$ cat src/rtl/vcr_mux_sequencer.sv
// Scans the four LED-regulator mux channels, samples the synchronized comparator on each,
// and pulses the latch set input when any channel tripped.
module vcr_mux_sequencer #(
    parameter int unsigned SETTLE_CYC = 8,
    parameter int unsigned LATCH_CYC  = 4
) (
    input  logic       clk,
    input  logic       rst_n,
    input  logic       ena,
    input  logic       start,
    input  logic       comp_in,
    output logic [1:0] sel,
    output logic       latch_s,
    output logic       busy,
    output logic       done,
    output logic [3:0] result
);

    typedef enum logic [2:0] {
        IDLE,
        SETTLE,
        SAMPLE,
        LATCH,
        DONE
    } state_t;

    state_t     state;
    logic [1:0] ch;
    logic [7:0] cnt;
    logic       comp_meta;
    logic       comp_sync;
    logic [3:0] res_upd;

    always_ff @(posedge clk or negedge rst_n) begin
        if (!rst_n) begin
            comp_meta <= 1'b0;
            comp_sync <= 1'b0;
        end else begin
            comp_meta <= comp_in;
            comp_sync <= comp_meta;
        end
    end

    // result as it will stand after the current SAMPLE cycle
    always_comb begin
        res_upd     = result;
        res_upd[ch] = comp_sync;
    end

    always_ff @(posedge clk or negedge rst_n) begin
        if (!rst_n) begin
            state   <= IDLE;
            ch      <= '0;
            cnt     <= '0;
            sel     <= '0;
            latch_s <= 1'b0;
            busy    <= 1'b0;
            done    <= 1'b0;
            result  <= '0;
        end else begin
            done <= 1'b0;
            if (state != IDLE && !ena) begin
                state   <= IDLE;
                sel     <= '0;
                latch_s <= 1'b0;
                busy    <= 1'b0;
            end else begin
                case (state)
                    IDLE: begin
                        if (start && ena) begin
                            result <= '0;
                            ch     <= '0;
                            cnt    <= 8'(SETTLE_CYC - 1);
                            sel    <= '0;
                            busy   <= 1'b1;
                            state  <= SETTLE;
                        end
                    end
                    SETTLE: begin
                        if (cnt == '0) begin
                            state <= SAMPLE;
                        end else begin
                            cnt <= cnt - 8'd1;
                        end
                    end
                    SAMPLE: begin
                        result <= res_upd;
                        if (ch != 2'd3) begin
                            ch    <= ch + 2'd1;
                            sel   <= ch + 2'd1;
                            cnt   <= 8'(SETTLE_CYC - 1);
                            state <= SETTLE;
                        end else if (res_upd != '0) begin
                            cnt     <= 8'(LATCH_CYC - 1);
                            sel     <= 2'd3;
                            latch_s <= 1'b1;
                            state   <= LATCH;
                        end else begin
                            sel   <= 2'd3;
                            done  <= 1'b1;
                            state <= DONE;
                        end
                    end
                    LATCH: begin
                        if (cnt == '0) begin
                            latch_s <= 1'b0;
                            done    <= 1'b1;
                            state   <= DONE;
                        end else begin
                            cnt <= cnt - 8'd1;
                        end
                    end
                    DONE: begin
                        sel   <= '0;
                        busy  <= 1'b0;
                        state <= IDLE;
                    end
                    default: begin
                        sel     <= '0;
                        latch_s <= 1'b0;
                        busy    <= 1'b0;
                        state   <= IDLE;
                    end
                endcase
            end
        end
    end

endmodule

$ cat config.mk
export PLATFORM = asap7
export DESIGN_NAME = vcr_mux_sequencer
export DESIGN_NICKNAME = d
export VERILOG_FILES = /design/src/rtl/vcr_mux_sequencer.sv
export SDC_FILE = /design/constraint.sdc
export NUM_CORES = 1
export LEC_CHECK = 0
export BUFFER_PORTS_ARGS = -buffer_cell BUFx2_ASAP7_75t_R
export CAP_MARGIN = 40
export CORE_MARGIN = 0.5
export CORE_UTILIZATION = 40
export CORNER = TC
export DETAILED_ROUTE_END_ITERATION = 8
export GPL_TIMING_DRIVEN = 0
export PLACE_DENSITY = 0.61
export SLEW_MARGIN = 20
export SYNTH_ARGS = -nofsm -noshare
export SYNTH_HDL_FRONTEND = slang
export SYNTH_SLANG_ARGS = --single-unit
$ cat constraint.sdc
# times in ps, capacitances in fF
create_clock -name clk -period 545 [get_ports clk]
set_clock_uncertainty 15 [all_clocks]
set_input_delay 109 -clock clk [delete_from_list [all_inputs] [get_ports clk]]
set_output_delay 109 -clock clk [all_outputs]
set_load 5 [all_outputs]
# Word-level counts from Yosys, hierarchy flattened
# Index checks and enable logic that the tools add are counted.
# op_classes
bitwise_logic,1
div,0
n_lt_le_gt_ge,2
n_shift,0
reduce_logical,20
n_mux,36
mul,0
n_addsub,2
eq_ne,17
# op_table
op,count
$mux 8,4
$pmux 8 s3,1
$mux 3,6
$ne 3x3->1 const B,6
$pmux 3 s4,1
$mux 1,11
$logic_not 8->1,1
$mux 2,4
$ne 2x2->1 const B,4
$pmux 4 s2,1
$reduce_and 4->1,2
$sub 8x1->8 const B,1
$eq 3x2->1 const B,2
$ne 2x1->1 const B,3
$pmux 2 s3,1
$reduce_and 3->1,2
$reduce_bool 3->1,2
$reduce_or 3->1,2
$reduce_and 5->1,1
$bwmux 4,1
$mux 4,1
$pmux 1 s2,2
$pmux 2 s2,1
$reduce_and 2->1,2
other kinds (14),16
# totals
ram_bits,0
regBits,24
n_memories,0
rom_bits,0
elab_cells,88
in_bits,5
latchBits,0

# Logic depth before layout (Yosys ltp)
# Gate-level depths: netlist (run 1).
# logic_depth
ltp_word,10
depth_mapped,7
ltp_nobuf,6

# Least setup slack after synthesis (run 1)
# OpenSTA, ideal clock, no wires.
# synth_path
path_type,input port to flip-flop
startpoint,input ena
endpoint,register result[3]
required_time_ps,501.4
path_buffers,2
arrival_time_ps,287.4
cell_stages,7
setup_slack_ps,214.0
path_cell_list,BUFx2 > NAND2x1 > OR3x1 > BUFx2 > OR2x2 > OR3x1 > OAI21x1
# synth_between
elab_chain_cells,4
elab_cells_between_ends,6
# synth_lines
item,line,rtl
start: declaration,9,"input logic ena,"
"parallel branches: the longest is 3 deep, another holds $ne 2x2->1",--,
$reduce_and 3->1 (no source line) *,--,
end signal: assignment,87,result <= res_upd;
end: declaration,16,output logic [3:0] result
# Mark *: on every way between the ends.
# A chain may end at the register's enable or synchronous reset.

# Worst setup path after layout (run 1)
# layout_path
startpoint,register ch[0]
endpoint,register cnt[1]
# layout_between
elab_chain_cells,8
elab_cells_between_ends,12
# layout_lines
item,line,rtl
start: declaration,28,logic [1:0] ch;
start signal: assignment,89,ch <= ch + 2'd1;
$lt 2x3->1 (implied by the code) / $ge 2x1->1 (equally long branches),47,res_upd[ch] = comp_sync;
$logic_and 1x1->1 (implied by the code),47,
$mux 1 (implied by the code),47,
$demux 1 s2,47,
$bwmux 4,47,
$reduce_bool 4->1,93,end else if (res_upd != '0) begin
$ne 3x3->1 (no source line),--,
$reduce_and 5->1 (no source line),--,
end signal: assignment,91,cnt <= 8'(SETTLE_CYC - 1);
end signal: assignment,94,cnt <= 8'(LATCH_CYC - 1);
end signal: assignment,110,cnt <= cnt - 8'd1;
end: declaration,29,logic [7:0] cnt;
# Several ways; a longest one is shown, not always the timed one.

==> out/qor.json, run 1 <==
{
  "outcome": {
    "run_status": "completed"
  },
  "setup_path": {
    "critical_path.endpoint_type": "flip-flop",
    "r2r-start": "ch[0]",
    "crit_start": "ch[0]",
    "reg2reg_to": "cnt[1]",
    "timing.critical_path.to": "cnt[1]",
    "critical_path.startpoint_type": "flip-flop",
    "r2r_worst_path_depth": 6,
    "required_ps": 577,
    "critical_path_depth": 6,
    "setup.worst_path.class": "reg -> reg",
    "regToRegSetupSlack_ps": 243,
    "timing.critical_path.fanout_max": 10,
    "crit_chain": "BUFx3, OR4x1, AO32x2, OAI21x1, INVx4, OA211x2",
    "timing.critical_path.slowest_cell_delay_ps": 77,
    "cp_slowest_cell": "DFFASRHQNx1",
    "cp_num_buf_inv": 2,
    "data_arrival_critical_path_ps": 334,
    "worst_path_dominant_cell_family": "compound AO/OA/AOI/OAI gates"
  },
  "clocking": {
    "holdBufCountCts": 0,
    "htreeDepth": 1,
    "cts_post_setup_buffers_inserted": 0,
    "clock-sinks": 24,
    "cts_tree": "built",
    "clockRootBuffer": "BUFx2",
    "clockBufferDepth": 2,
    "worst_skew_pair.late_latency_ps": 49,
    "cts.clk_slew.worst_paths_ps": 39,
    "cts-buffers-inserted": 3,
    "cts_resized": 0
  },
  "route": {
    "m2_length_um": 154,
    "detailroute.wirelength.m4_um": 20,
    "routedWlPerCell_um": 1.49,
    "detailedRoute.firstIterationViolations": 31,
    "drt_pass_1_iters": 2,
    "routed-wl-m3_um": 184,
    "wirelength_um": 364,
    "num_vias": 1476,
    "vias_per_cell": 6.05,
    "drc": 0,
    "postRouteAntennaNets": 0
  },
  "timing": {
    "setup_tns_ps": 0,
    "rsz0062_at_grt": "false",
    "timing.final.crit_period_ps": 302,
    "final-max-slew-violation-count": 0,
    "final_setup_violating_endpoints": 0,
    "worst-slew-pin-transition_ps": 107,
    "fmaxAchievable_ghz": 3.31,
    "slew_headroom_pct": 66.6,
    "final_worst_path_period_share_pct": 55.4,
    "report.final.hold_viol_count": 0
  },
  "logic_synthesis": {
    "ys_ff_latch": 24,
    "synth_seq_area_share_pct": 44.1,
    "avgSynthCellArea_sq_um": 0.135,
    "synthesis.instances": 153,
    "ys_warn_count": 1,
    "synth.distinct_cells": 28,
    "syn_area_sq_um": 20.6
  },
  "power_and_ir_drop": {
    "power-per-cell-area_nw_per_um2": 3930,
    "power_leakage_nw": 17.9,
    "irDropWorstVdd_mv": 0.894
  },
  "place": {
    "place_congestion": 0.529,
    "dpl.hpwl_um": 278,
    "numPortBuffers": 12,
    "dpl-instance-area_sq_um": 24.0
  },
  "global_route": {
    "grt_remaining_overflow": 0,
    "first_pass_grt_wire_length_um": 612,
    "grt_pass1_vias": 1360,
    "track_usage_pct": 7.17,
    "grt_start_max_net_pins": 25
  },
  "floorplanning": {
    "fp.dieW_um": 8.18,
    "die_area_sq_um": 66.9,
    "die_height_um": 8.18,
    "placement_rows": 26,
    "top_level_ports": 14,
    "starting_density_of_the_core_pct": 41.2,
    "core_area_sq_um": 50.0
  },
  "final_layout": {
    "antenna_cells_inserted": 0,
    "register_area_sq_um": 9.10,
    "flow.area_growth_from_synthesis_pct": 18.4,
    "post-route-cell-area_sq_um": 24.4,
    "design.final.nets": 198,
    "multi_input_comb_area_sq_um": 9.91,
    "fillers": 292,
    "post_route_cells_drive_above_1_share_pct": 25.0,
    "final_design_utilization_pct": 48.8
  },
  "job": {
    "maxCapViolCount": 0
  },
  "min_path": {
    "hold_path_class": "reg -> reg"
  }
}
[placed cells by master, fill, tap and decap left out]
master and n:
NOR2x1 5, AO22x1 1, BUFx3 1, AO32x1 1
OA21x2 8, AND4x1 5, OR4x1 3, TIEHIx1 24
OR3x1 12, OA211x2 3, AOI21x1 6, AOI22x1 3
AO32x2 1, INVx4 1, XOR2x2 1, AO21x1 14
AND5x1 2, OAI21x1 6, BUFx8 1, INVx1 20
AND2x2 7, NAND2x1 11, NAND3x1 1, INVx3 1
BUFx2 19, OR2x2 4, BUFx6f 1, DFFASRHQNx1 24
AND3x1 6
[how the worst min path moves through the flow]
stage              start        end  slack (ps)  depth (start not counted)
3_5_place_dp   comp_meta  comp_sync          32                          1
4_1_cts        comp_meta  comp_sync          30                          1
6_report       comp_meta  comp_sync          29                          1
5_1_grt        comp_meta  comp_sync          32                          1
2_1_floorplan  comp_meta  comp_sync          32                          1
3_3_place_gp   comp_meta  comp_sync          32                          1
[flip-flops by register name, indices dropped and copies added (netlist names)]
register   flops
result         4
comp_sync      1
ch             2
cnt            8
latch_s        1
busy           1
comp_meta      1
done           1
state          3
sel            2
[where the power goes]
group | total (mW) | internal (mW) | switching [mW]
sequential | 0.0437 | 0.0383 | 0.00543
combinational | 0.0251 | 0.0110 | 0.0141
clock | 0.0272 | 0.0119 | 0.0153
[per-layer routing]
metal,vias to the layer above,global-route usage (%),share of wire (%)
M2,833,17.0,42
M6,0,0,0
M5,0,1.76,1.1
M7,-,0,0
M4,8,1.62,5.5
M3,57,14.5,51
M1,578,-,-
[final cells by class]
cell class	instances	area share, %
multi-input combinational	100	40.6
sequential	24	37.3
tap	52	6.21
tie	24	4.30
inverter	22	4.24
timing repair buffer	12	3.58
buffer	6	2.15
clock buffer	4	1.61
[cells in the mapped netlist]
master        n  area share [%]
AND5x1        2             1.1
NOR2x1        5             2.1
BUFx3         1            0.42
INVx4         1            0.42
AND2x2        7             3.0
AND3x1        6             2.5
NAND2x1      11             4.7
OAI21x1       6             3.4
OA21x2        8             4.0
AO32x1        1            0.57
XOR2x2        1            0.78
AO21x1       14             5.9
OR4x1         3             1.5
NAND3x1       1            0.78
INVx1        20             4.2
AND4x1        5             2.5
DFFASRHQNx1  24              44
AOI21x1       6             3.4
OA211x2       3             1.7
BUFx2         4             1.4
AOI22x1       3             2.1
INVx3         1            0.35
AO22x1        1            0.64
TIEHIx1       1            0.21
OR3x1        12             5.1
BUFx6f        1            0.71
OR2x2         4             1.7
AO32x2        1            0.64
[logic make-up after synthesis]
group | after synthesis | synth area share, %
AOI/OAI and AO/OA | 43 | 22.3
xor gates and xnor gates | 1 | 0.778
buffers and inverters | 28 | 7.57
DFF | 24 | 44.1
other | 1 | 0.212
and+or+nand+nor | 56 | 25.0
[stage by stage]
stage / hold slack, ps / power [mW] / cells / setup WS, ps
final: 29.3 / 0.0960 / 244 / 243
after global routing: 32.2 / 0.0999 / 244 / 235
after CTS: 29.8 / 0.0973 / 244 / 244
after detailed placement: 32.3 / 0.0700 / 240 / 200
after global placement: 31.8 / 0.0696 / 240 / 202
after floorplan: 31.6 / 0.0655 / 176 / 214
Power figures use the tool's default switching activity.
==> run 2, diff against run 1 <==
Settings changed: PLACE_DENSITY 0.61 to 0.63.
Clock period 545 ps to 250 ps, I/O delays scaled along.
==> run 2 against run 1 <==
The run now ends with negative setup slack unresolved. Die area unchanged. Setup slack lost 280 ps. Via count is 12% higher. Critical path depth unchanged. Cell area up 14%. Hold slack worse by 25 ps. Total power up 140%. Routed wire length rose by 14%. Critical path type unchanged. Largest power group unchanged.
==> out/qor.json, run 2 (synthesized netlist as in run 1, its figures left out) <==
{
  "outcome": {
    "run_status": {"value": "finished, violations left", "change": "was completed"},
    "violations": "negative setup slack"
  },
  "global_route": {
    "first_pass_grt_wire_length": {"value": 689, "unit": "um", "change": "was 612 um"},
    "track_usage": {"value": 8.09, "unit": "%", "change": "was 7.17%"},
    "grt_start_max_net_pins": {"value": 25, "change": "unchanged"},
    "grt_pass1_vias": {"value": 1571, "change": "was 1360"},
    "grt_remaining_overflow": {"value": 0, "change": "unchanged"}
  },
  "setup_path": {
    "timing.critical_path.slowest_cell_delay": {"value": 83, "unit": "ps", "change": "was 77 ps"},
    "required": {"value": 283, "unit": "ps", "change": "was 577 ps"},
    "cp_num_buf_inv": {"value": 1, "change": "was 2"},
    "r2r_worst_path_depth": {"value": 6, "change": "unchanged"},
    "critical_path.endpoint_type": {"value": "flip-flop", "change": "unchanged"},
    "timing.critical_path.fanout_max": {"value": 5, "change": "was 10"},
    "reg2reg_to": {"value": "cnt[1]", "change": "unchanged"},
    "worst_path_dominant_cell_family": {"value": "compound AO/OA/AOI/OAI gates", "change": "unchanged"},
    "regToRegSetupSlack": {"value": -37, "unit": "ps", "change": "was 243 ps"},
    "setup.worst_path.class": {"value": "reg -> reg", "change": "unchanged"},
    "crit_chain": {"value": "XOR2x2, OR3x1, AO32x2, OAI21x1, INVx4, OA211x2", "change": "was BUFx3, OR4x1, AO32x2, OAI21x1, INVx4, OA211x2"},
    "r2r-start": {"value": "ch[0]", "change": "unchanged"},
    "cp_slowest_cell": {"value": "DFFASRHQNx1", "change": "unchanged"},
    "data_arrival_critical_path": {"value": 320, "unit": "ps", "change": "was 334 ps"},
    "critical_path.startpoint_type": {"value": "flip-flop", "change": "unchanged"}
  },
  "clocking": {
    "clock-sinks": {"value": 24, "change": "unchanged"},
    "clockRootBuffer": {"value": "BUFx2", "change": "unchanged"},
    "cts_tree": {"value": "built", "change": "unchanged"},
    "clockBufferDepth": {"value": 2, "change": "unchanged"},
    "cts-buffers-inserted": {"value": 3, "change": "unchanged"},
    "htreeDepth": {"value": 1, "change": "unchanged"},
    "cts.clk_slew.worst_paths": {"value": 42, "unit": "ps", "change": "was 39 ps"},
    "worst_skew_pair.late_latency": {"value": 49, "unit": "ps", "change": "about the same"}
  },
  "power_and_ir_drop": {
    "irDropWorstVdd": {"value": 2.11, "unit": "mV", "change": "was 0.894 mV"},
    "power_leakage": {"value": 24.6, "unit": "nW", "change": "was 17.9 nW"},
    "power-per-cell-area": {"value": 8370, "unit": "nW/um^2", "change": "was 3930 nW/um^2"}
  },
  "timing": {
    "report.final.hold_viol_count": {"value": 0, "change": "unchanged"},
    "slew_headroom": {"value": 67.1, "unit": "%", "change": "was 66.6%"},
    "final-max-slew-violation-count": {"value": 0, "change": "unchanged"},
    "holdWs": {"value": 4.64, "unit": "ps", "change": "was 29.3 ps"},
    "final_setup_violating_endpoints": {"value": 17, "change": "was 0"},
    "final_worst_path_period_share": {"value": 115, "unit": "%", "change": "was 55.4%"},
    "rsz0062_at_grt": {"value": "true", "change": "was false"},
    "worst-slew-pin-transition": {"value": 105, "unit": "ps", "change": "was 107 ps"},
    "timing.final.crit_period": {"value": 287, "unit": "ps", "change": "was 302 ps"},
    "fmaxAchievable": {"value": 3.48, "unit": "GHz", "change": "was 3.31 GHz"},
    "layout_setup_ws": {"value": -37.0, "unit": "ps", "change": "was 243 ps"}
  },
  "min_path": {
    "worst_hold_path.endpoint": {"value": "state[2]", "change": "was comp_sync"},
    "min_path_cells": {"value": 2, "change": "was 1"},
    "hold_path_class": {"value": "in -> reg", "change": "was reg -> reg"},
    "worst_hold_startpoint": {"value": "ena", "change": "was comp_meta"}
  },
  "route": {
    "wirelength": {"value": 416, "unit": "um", "change": "was 364 um"},
    "detailedRoute.firstIterationViolations": {"value": 25, "change": "was 31"},
    "drt_pass_1_iters": {"value": 2, "change": "unchanged"},
    "drc": {"value": 0, "change": "unchanged"},
    "postRouteAntennaNets": {"value": 0, "change": "unchanged"},
    "num_vias": {"value": 1650, "change": "was 1476"},
    "vias_per_cell": {"value": 6.04, "change": "was 6.05"},
    "routedWlPerCell": {"value": 1.52, "unit": "um", "change": "was 1.49 um"}
  },
  "final_layout": {
    "final_cell_mix": {"value": "BUFx3 (26), DFFASRHQNx1 (24), TIEHIx1 (24)", "change": "was DFFASRHQNx1 (24), TIEHIx1 (24), INVx1 (20)"},
    "design.final.nets": {"value": 227, "change": "was 198"},
    "post-route-cell-area": {"value": 27.9, "unit": "sq um", "change": "was 24.4 sq um"},
    "largest_register_ff_count": {"value": 8, "change": "unchanged"},
    "antenna_cells_inserted": {"value": 0, "change": "unchanged"},
    "post_route_cells_drive_above_1_share": {"value": 38.0, "unit": "%", "change": "was 25.0%"},
    "regMostFlops": {"value": "cnt", "change": "unchanged"},
    "fillers": {"value": 286, "change": "was 292"},
    "most_frequent_standard_cell_in_the_layout_excluding_fill_and_tap_cells": "BUFx3",
    "flow.area_growth_from_synthesis": {"value": 35.4, "unit": "%", "change": "was 18.4%"},
    "largestRegisters": {"value": "cnt (8), result (4), state (3)", "change": "unchanged"},
    "fin_cells": {"value": 273, "change": "was 244"}
  },
  "job": {
    "maxCapViolCount": {"value": 0, "change": "unchanged"}
  },
  "floorplanning": {
    "placement_rows": {"value": 26, "change": "unchanged"},
    "die_height": {"value": 8.18, "unit": "um", "change": "unchanged"},
    "core_area": {"value": 50.0, "unit": "sq um", "change": "unchanged"},
    "fp.dieW": {"value": 8.18, "unit": "um", "change": "unchanged"},
    "starting_density_of_the_core": {"value": 41.2, "unit": "%", "change": "unchanged"},
    "die_area": {"value": 66.9, "unit": "sq um", "change": "unchanged"},
    "top_level_ports": {"value": 14, "change": "unchanged"}
  },
  "place": {
    "numPortBuffers": {"value": 12, "change": "unchanged"},
    "place_congestion": {"value": 0.519, "change": "was 0.529"},
    "dpl-instance-area": {"value": 24.6, "unit": "sq um", "change": "was 24.0 sq um"},
    "place.detailed.instances": {"value": 240, "change": "unchanged"},
    "dpl.hpwl": {"value": 289, "unit": "um", "change": "was 278 um"}
  }
}
[run 2: cell types whose count changed in the layout (fill, tap and decap cells not counted), moves of 2 or more]
cell	delta
BUFx3	+25
NAND2x2	+2
BUFx6f	+5
NAND2x1	-2
[run 2: layer usage]
layer / global-route usage, % / wire length [um]
M2: 17.0 / 148
M3: 18.3 / 235
M4: 1.43 / 24
M5: 2.21 / 8
M6: 0 / 0
M7: 0 / 0
[run 2: layout make-up]
cell class | count | area, sq um | share of cell area [%]
multi-input cells | 100 | 10.6 | 37.8
flip-flops and latches | 24 | 9.10 | 32.6
repair buffers | 41 | 3.43 | 12.3
well taps | 52 | 1.52 | 5.43
inverters | 22 | 1.06 | 3.81
tie cells | 24 | 1.05 | 3.76
plain buffers | 6 | 0.816 | 2.92
clock buffers | 4 | 0.394 | 1.41
[run 2: metrics by stage]
stage | setup TNS [ps] | util [%] | setup WS (ps) | power (mW)
6_report | -392 | 55.8 | -37.0 | 0.234
5_1_grt | -485 | 55.8 | -43.8 | 0.242
4_1_cts | -290 | 55.0 | -37.8 | 0.233
3_5_place_dp | -357 | 49.2 | -39.3 | 0.157
3_3_place_gp | -327 | 49.2 | -37.0 | 0.156
2_1_floorplan | -125 | - | -22.0 | 0.147
[run 2: worst max-delay path by stage]
stage	startpoint	to	depth (start not counted)
floorplan	ch[0]	cnt[6]	6
global placement	ch[0]	cnt[6]	6
detailed placement	ch[0]	cnt[6]	6
CTS	ch[1]	cnt[1]	7
global route	ch[0]	cnt[6]	7
finish	ch[0]	cnt[1]	6
[run 2: worst register-to-register path, stage delays in order (launching register included)]
cell and delay [ps]:
DFFASRHQNx1 83, XOR2x2 40, OR3x1 29, AO32x2 38, OAI21x1 32, INVx4 16
OA211x2 34
[run 2: repair_timing]
item                                   in CTS  in global routing
pin swaps                                  10                  8
cloned                                      0                  0
hold buffers                                3                  0
endpoints found under the hold margin      25                  0
gates resized for setup                     4                  4
setup buffers                              23                  3
setup endpoints to repair                  17                 17
[run 2: power breakdown]
| group | internal, mW | leakage, nW | switching [mW] |
|---|---|---|---|
| Sequential | 0.0834 | 3.67 | 0.00729 |
| Clock | 0.0259 | 0.443 | 0.0340 |
| Combinational | 0.0401 | 20.5 | 0.0430 |
==> run 3, diff against run 2 <==
Settings changed: CORE_UTILIZATION 40 to 45, PLACE_DENSITY 0.63 to 0.69.
==> run 3 against run 2 <==
The run still ends with negative setup slack unresolved. Largest power group unchanged. Cell area is 1.2% lower. Utilization grew 7.8 points. First-iteration DRC count is 48% lower. Total power decreased by 2.7%. Non-clock buffer count shrank 1. Sequential power increased by 2.4%.
==> out/qor.json, run 3 (synthesized netlist as in run 1, its figures left out) <==
{
  "global_route": {
    "grt_use_m2": {"value": 20.7, "unit": "%", "change": "was 17.0%"},
    "grt.m4_usage": {"value": 1.34, "unit": "%", "change": "was 1.43%"},
    "grt_remaining_overflow": {"value": 0, "change": "unchanged"},
    "grt_pass1_vias": {"value": 1530, "change": "was 1571"},
    "top_usage_layer": {"value": "M2", "change": "was M3"},
    "m3_usage": {"value": 17.2, "unit": "%", "change": "was 18.3%"},
    "track_usage": {"value": 8.58, "unit": "%", "change": "was 8.09%"},
    "first_pass_grt_wire_length": {"value": 646, "unit": "um", "change": "was 689 um"},
    "grt_start_max_net_pins": {"value": 25, "change": "unchanged"}
  },
  "floorplanning": {
    "top_level_ports": {"value": 14, "change": "unchanged"},
    "die_height": {"value": 7.77, "unit": "um", "change": "was 8.18 um"},
    "starting_density_of_the_core": {"value": 47.5, "unit": "%", "change": "was 41.2%"},
    "core_area": {"value": 43.4, "unit": "sq um", "change": "was 50.0 sq um"},
    "die_area": {"value": 60.3, "unit": "sq um", "change": "was 66.9 sq um"},
    "fp.dieW": {"value": 7.77, "unit": "um", "change": "was 8.18 um"},
    "placement_rows": {"value": 24, "change": "was 26"}
  },
  "final_layout": {
    "post-route-cell-area": {"value": 27.6, "unit": "sq um", "change": "was 27.9 sq um"},
    "multi_input_comb_area": {"value": 10.4, "unit": "sq um", "change": "was 10.6 sq um"},
    "antenna_cells_inserted": {"value": 0, "change": "unchanged"},
    "flow.area_growth_from_synthesis": {"value": 33.8, "unit": "%", "change": "was 35.4%"},
    "post_route_cells_drive_above_1_share": {"value": 37.3, "unit": "%", "change": "was 38.0%"},
    "regMostFlops": {"value": "cnt", "change": "unchanged"},
    "largestRegisters": {"value": "cnt (8), result (4), state (3)", "change": "unchanged"},
    "most_frequent_standard_cell_in_the_layout_excluding_fill_and_tap_cells": {"value": "BUFx3", "change": "unchanged"},
    "final_design_utilization": {"value": 63.6, "unit": "%", "change": "was 55.8%"},
    "fillers": {"value": 248, "change": "was 286"},
    "largest_register_ff_count": {"value": 8, "change": "unchanged"},
    "final_cell_mix": {"value": "BUFx3 (25), DFFASRHQNx1 (24), TIEHIx1 (24)", "change": "was BUFx3 (26), DFFASRHQNx1 (24), TIEHIx1 (24)"},
    "register_area": {"value": 9.10, "unit": "sq um", "change": "unchanged"},
    "design.final.nets": {"value": 226, "change": "was 227"}
  },
  "timing": {
    "layout_setup_ws": {"value": -33.0, "unit": "ps", "change": "was -37.0 ps"},
    "setup_tns": {"value": -350, "unit": "ps", "change": "was -392 ps"},
    "worst-slew-pin-transition": {"value": 105, "unit": "ps", "change": "about the same"},
    "slew_headroom": {"value": 67.2, "unit": "%", "change": "was 67.1%"},
    "final_worst_path_period_share": {"value": 113, "unit": "%", "change": "was 115%"},
    "fmaxAchievable": {"value": 3.53, "unit": "GHz", "change": "was 3.48 GHz"},
    "final_setup_violating_endpoints": {"value": 17, "change": "unchanged"},
    "rsz0062_at_grt": {"value": "true", "change": "unchanged"},
    "holdWs": {"value": 2.62, "unit": "ps", "change": "was 4.64 ps"},
    "final-max-slew-violation-count": {"value": 0, "change": "unchanged"},
    "report.final.hold_viol_count": {"value": 0, "change": "unchanged"},
    "timing.final.crit_period": {"value": 283, "unit": "ps", "change": "was 287 ps"}
  },
  "clocking": {
    "worst_skew_pair.late_latency": {"value": 49, "unit": "ps", "change": "about the same"},
    "clock-sinks": {"value": 24, "change": "unchanged"},
    "htreeDepth": {"value": 1, "change": "unchanged"},
    "clockBufferDepth": {"value": 2, "change": "unchanged"},
    "clockRootBuffer": {"value": "BUFx2", "change": "unchanged"},
    "cts-buffers-inserted": {"value": 3, "change": "unchanged"},
    "cts_tree": {"value": "built", "change": "unchanged"},
    "cts.clk_slew.worst_paths": {"value": 40, "unit": "ps", "change": "was 42 ps"}
  },
  "place": {
    "place_congestion": {"value": 0.498, "change": "was 0.519"},
    "dpl.hpwl": {"value": 278, "unit": "um", "change": "was 289 um"},
    "dpl-instance-area": {"value": 24.5, "unit": "sq um", "change": "was 24.6 sq um"},
    "post-place-ws": {"value": -36.6, "unit": "ps", "change": "was -39.3 ps"},
    "numPortBuffers": {"value": 12, "change": "unchanged"}
  },
  "outcome": {
    "run_status": {"value": "finished, violations left", "change": "unchanged"},
    "violations": {"value": "negative setup slack", "change": "unchanged"}
  },
  "setup_path": {
    "critical_path.endpoint_type": {"value": "flip-flop", "change": "unchanged"},
    "critPathMostFrequentCell": "INVx4",
    "cp_slowest_cell": {"value": "DFFASRHQNx1", "change": "unchanged"},
    "timing.critical_path.fanout_max": {"value": 8, "change": "was 5"},
    "timing.critical_path.slowest_cell_delay": {"value": 72, "unit": "ps", "change": "was 83 ps"},
    "regToRegSetupSlack": {"value": -33, "unit": "ps", "change": "was -37 ps"},
    "critical_path.startpoint_type": {"value": "flip-flop", "change": "unchanged"},
    "setup.worst_path.class": {"value": "reg -> reg", "change": "unchanged"},
    "crit_chain": {"value": "BUFx6f, INVx4, OR4x1, AO32x2, OAI21x1, INVx4, OA211x2", "change": "was XOR2x2, OR3x1, AO32x2, OAI21x1, INVx4, OA211x2"},
    "required": {"value": 281, "unit": "ps", "change": "was 283 ps"},
    "data_arrival_critical_path": {"value": 314, "unit": "ps", "change": "was 320 ps"}
  },
  "route": {
    "wirelength": {"value": 389, "unit": "um", "change": "was 416 um"},
    "drc": {"value": 0, "change": "unchanged"},
    "vias_per_cell": {"value": 5.99, "change": "was 6.04"},
    "num_vias": {"value": 1606, "change": "was 1650"},
    "detailedRoute.firstIterationViolations": {"value": 13, "change": "was 25"},
    "drt_pass_1_iters": {"value": 4, "change": "was 2"},
    "postRouteAntennaNets": {"value": 0, "change": "unchanged"},
    "routedWlPerCell": {"value": 1.45, "unit": "um", "change": "was 1.52 um"}
  },
  "job": {
    "maxCapViolCount": {"value": 0, "change": "unchanged"}
  },
  "power_and_ir_drop": {
    "power_leakage": {"value": 24.4, "unit": "nW", "change": "was 24.6 nW"},
    "power-per-cell-area": {"value": 8240, "unit": "nW/um^2", "change": "was 8370 nW/um^2"},
    "irDropWorstVdd": {"value": 2.89, "unit": "mV", "change": "was 2.11 mV"}
  },
  "min_path": {
    "hold_path_class": {"value": "in -> reg", "change": "unchanged"}
  }
}
## run 3: cell count changes in the layout (fill, tap and decap cells not counted), sizes merged
cell / previous run / this run
BUF: 51 / 50
## run 3: cell type report
| type | instances | area share [%] |
|---|---|---|
| Clock buffer | 4 | 1.43 |
| Buffer | 6 | 2.96 |
| Timing Repair Buffer | 40 | 12.1 |
| Tie cell | 24 | 3.81 |
| Tap cell | 48 | 5.07 |
| Sequential cell | 24 | 33.0 |
| Multi-Input combinational cell | 100 | 37.8 |
| Inverter | 22 | 3.86 |
## run 3: metal layers
metal	share of wire (%)	wire [um]
M6	0	0
M3	52	201
M2	39	151
M4	7.5	29
M7	0	0
M5	1.5	6
## run 3: worst paths after layout
kind                             end      start  depth (start not counted)
max                           cnt[1]      ch[1]                          7
min                         state[2]        ena                          2
max reg2reg                   cnt[1]      ch[1]                          7
min reg2reg                comp_sync  comp_meta                          1
max in group asynchronous     cnt[5]      rst_n                          2
min in group asynchronous  result[2]      rst_n                          2
## run 3: timing repair
action / CTS / global route
setup buffers: 15 / 10
hold endpoints to repair: 25 / 0
pin swaps: 5 / 6
resized for setup: 3 / 4
endpoints found under the setup margin: 17 / 17
hold buffers: 3 / 0
## run 3: worst max-delay path: cells and delay by family (launching register included)
family          cells  cell delay, ps
flops               1              72
simple gates        1              36
compound gates      3             106
buf+inv             3              50
## run 3: report_power, final
group	switching, mW	total [mW]	leakage, nW	internal [mW]
combinational	0.0384	0.0750	20.3	0.0366
sequential	0.00943	0.0929	3.67	0.0835
clock	0.0335	0.0594	0.443	0.0259
## run 3: metrics by stage
stage / std cells / total power, mW
6_report: 268 / 0.227
5_1_grt: 268 / 0.236
4_1_cts: 258 / 0.220
3_5_place_dp: 236 / 0.157
3_3_place_gp: 236 / 0.156
2_1_floorplan: 176 / 0.147
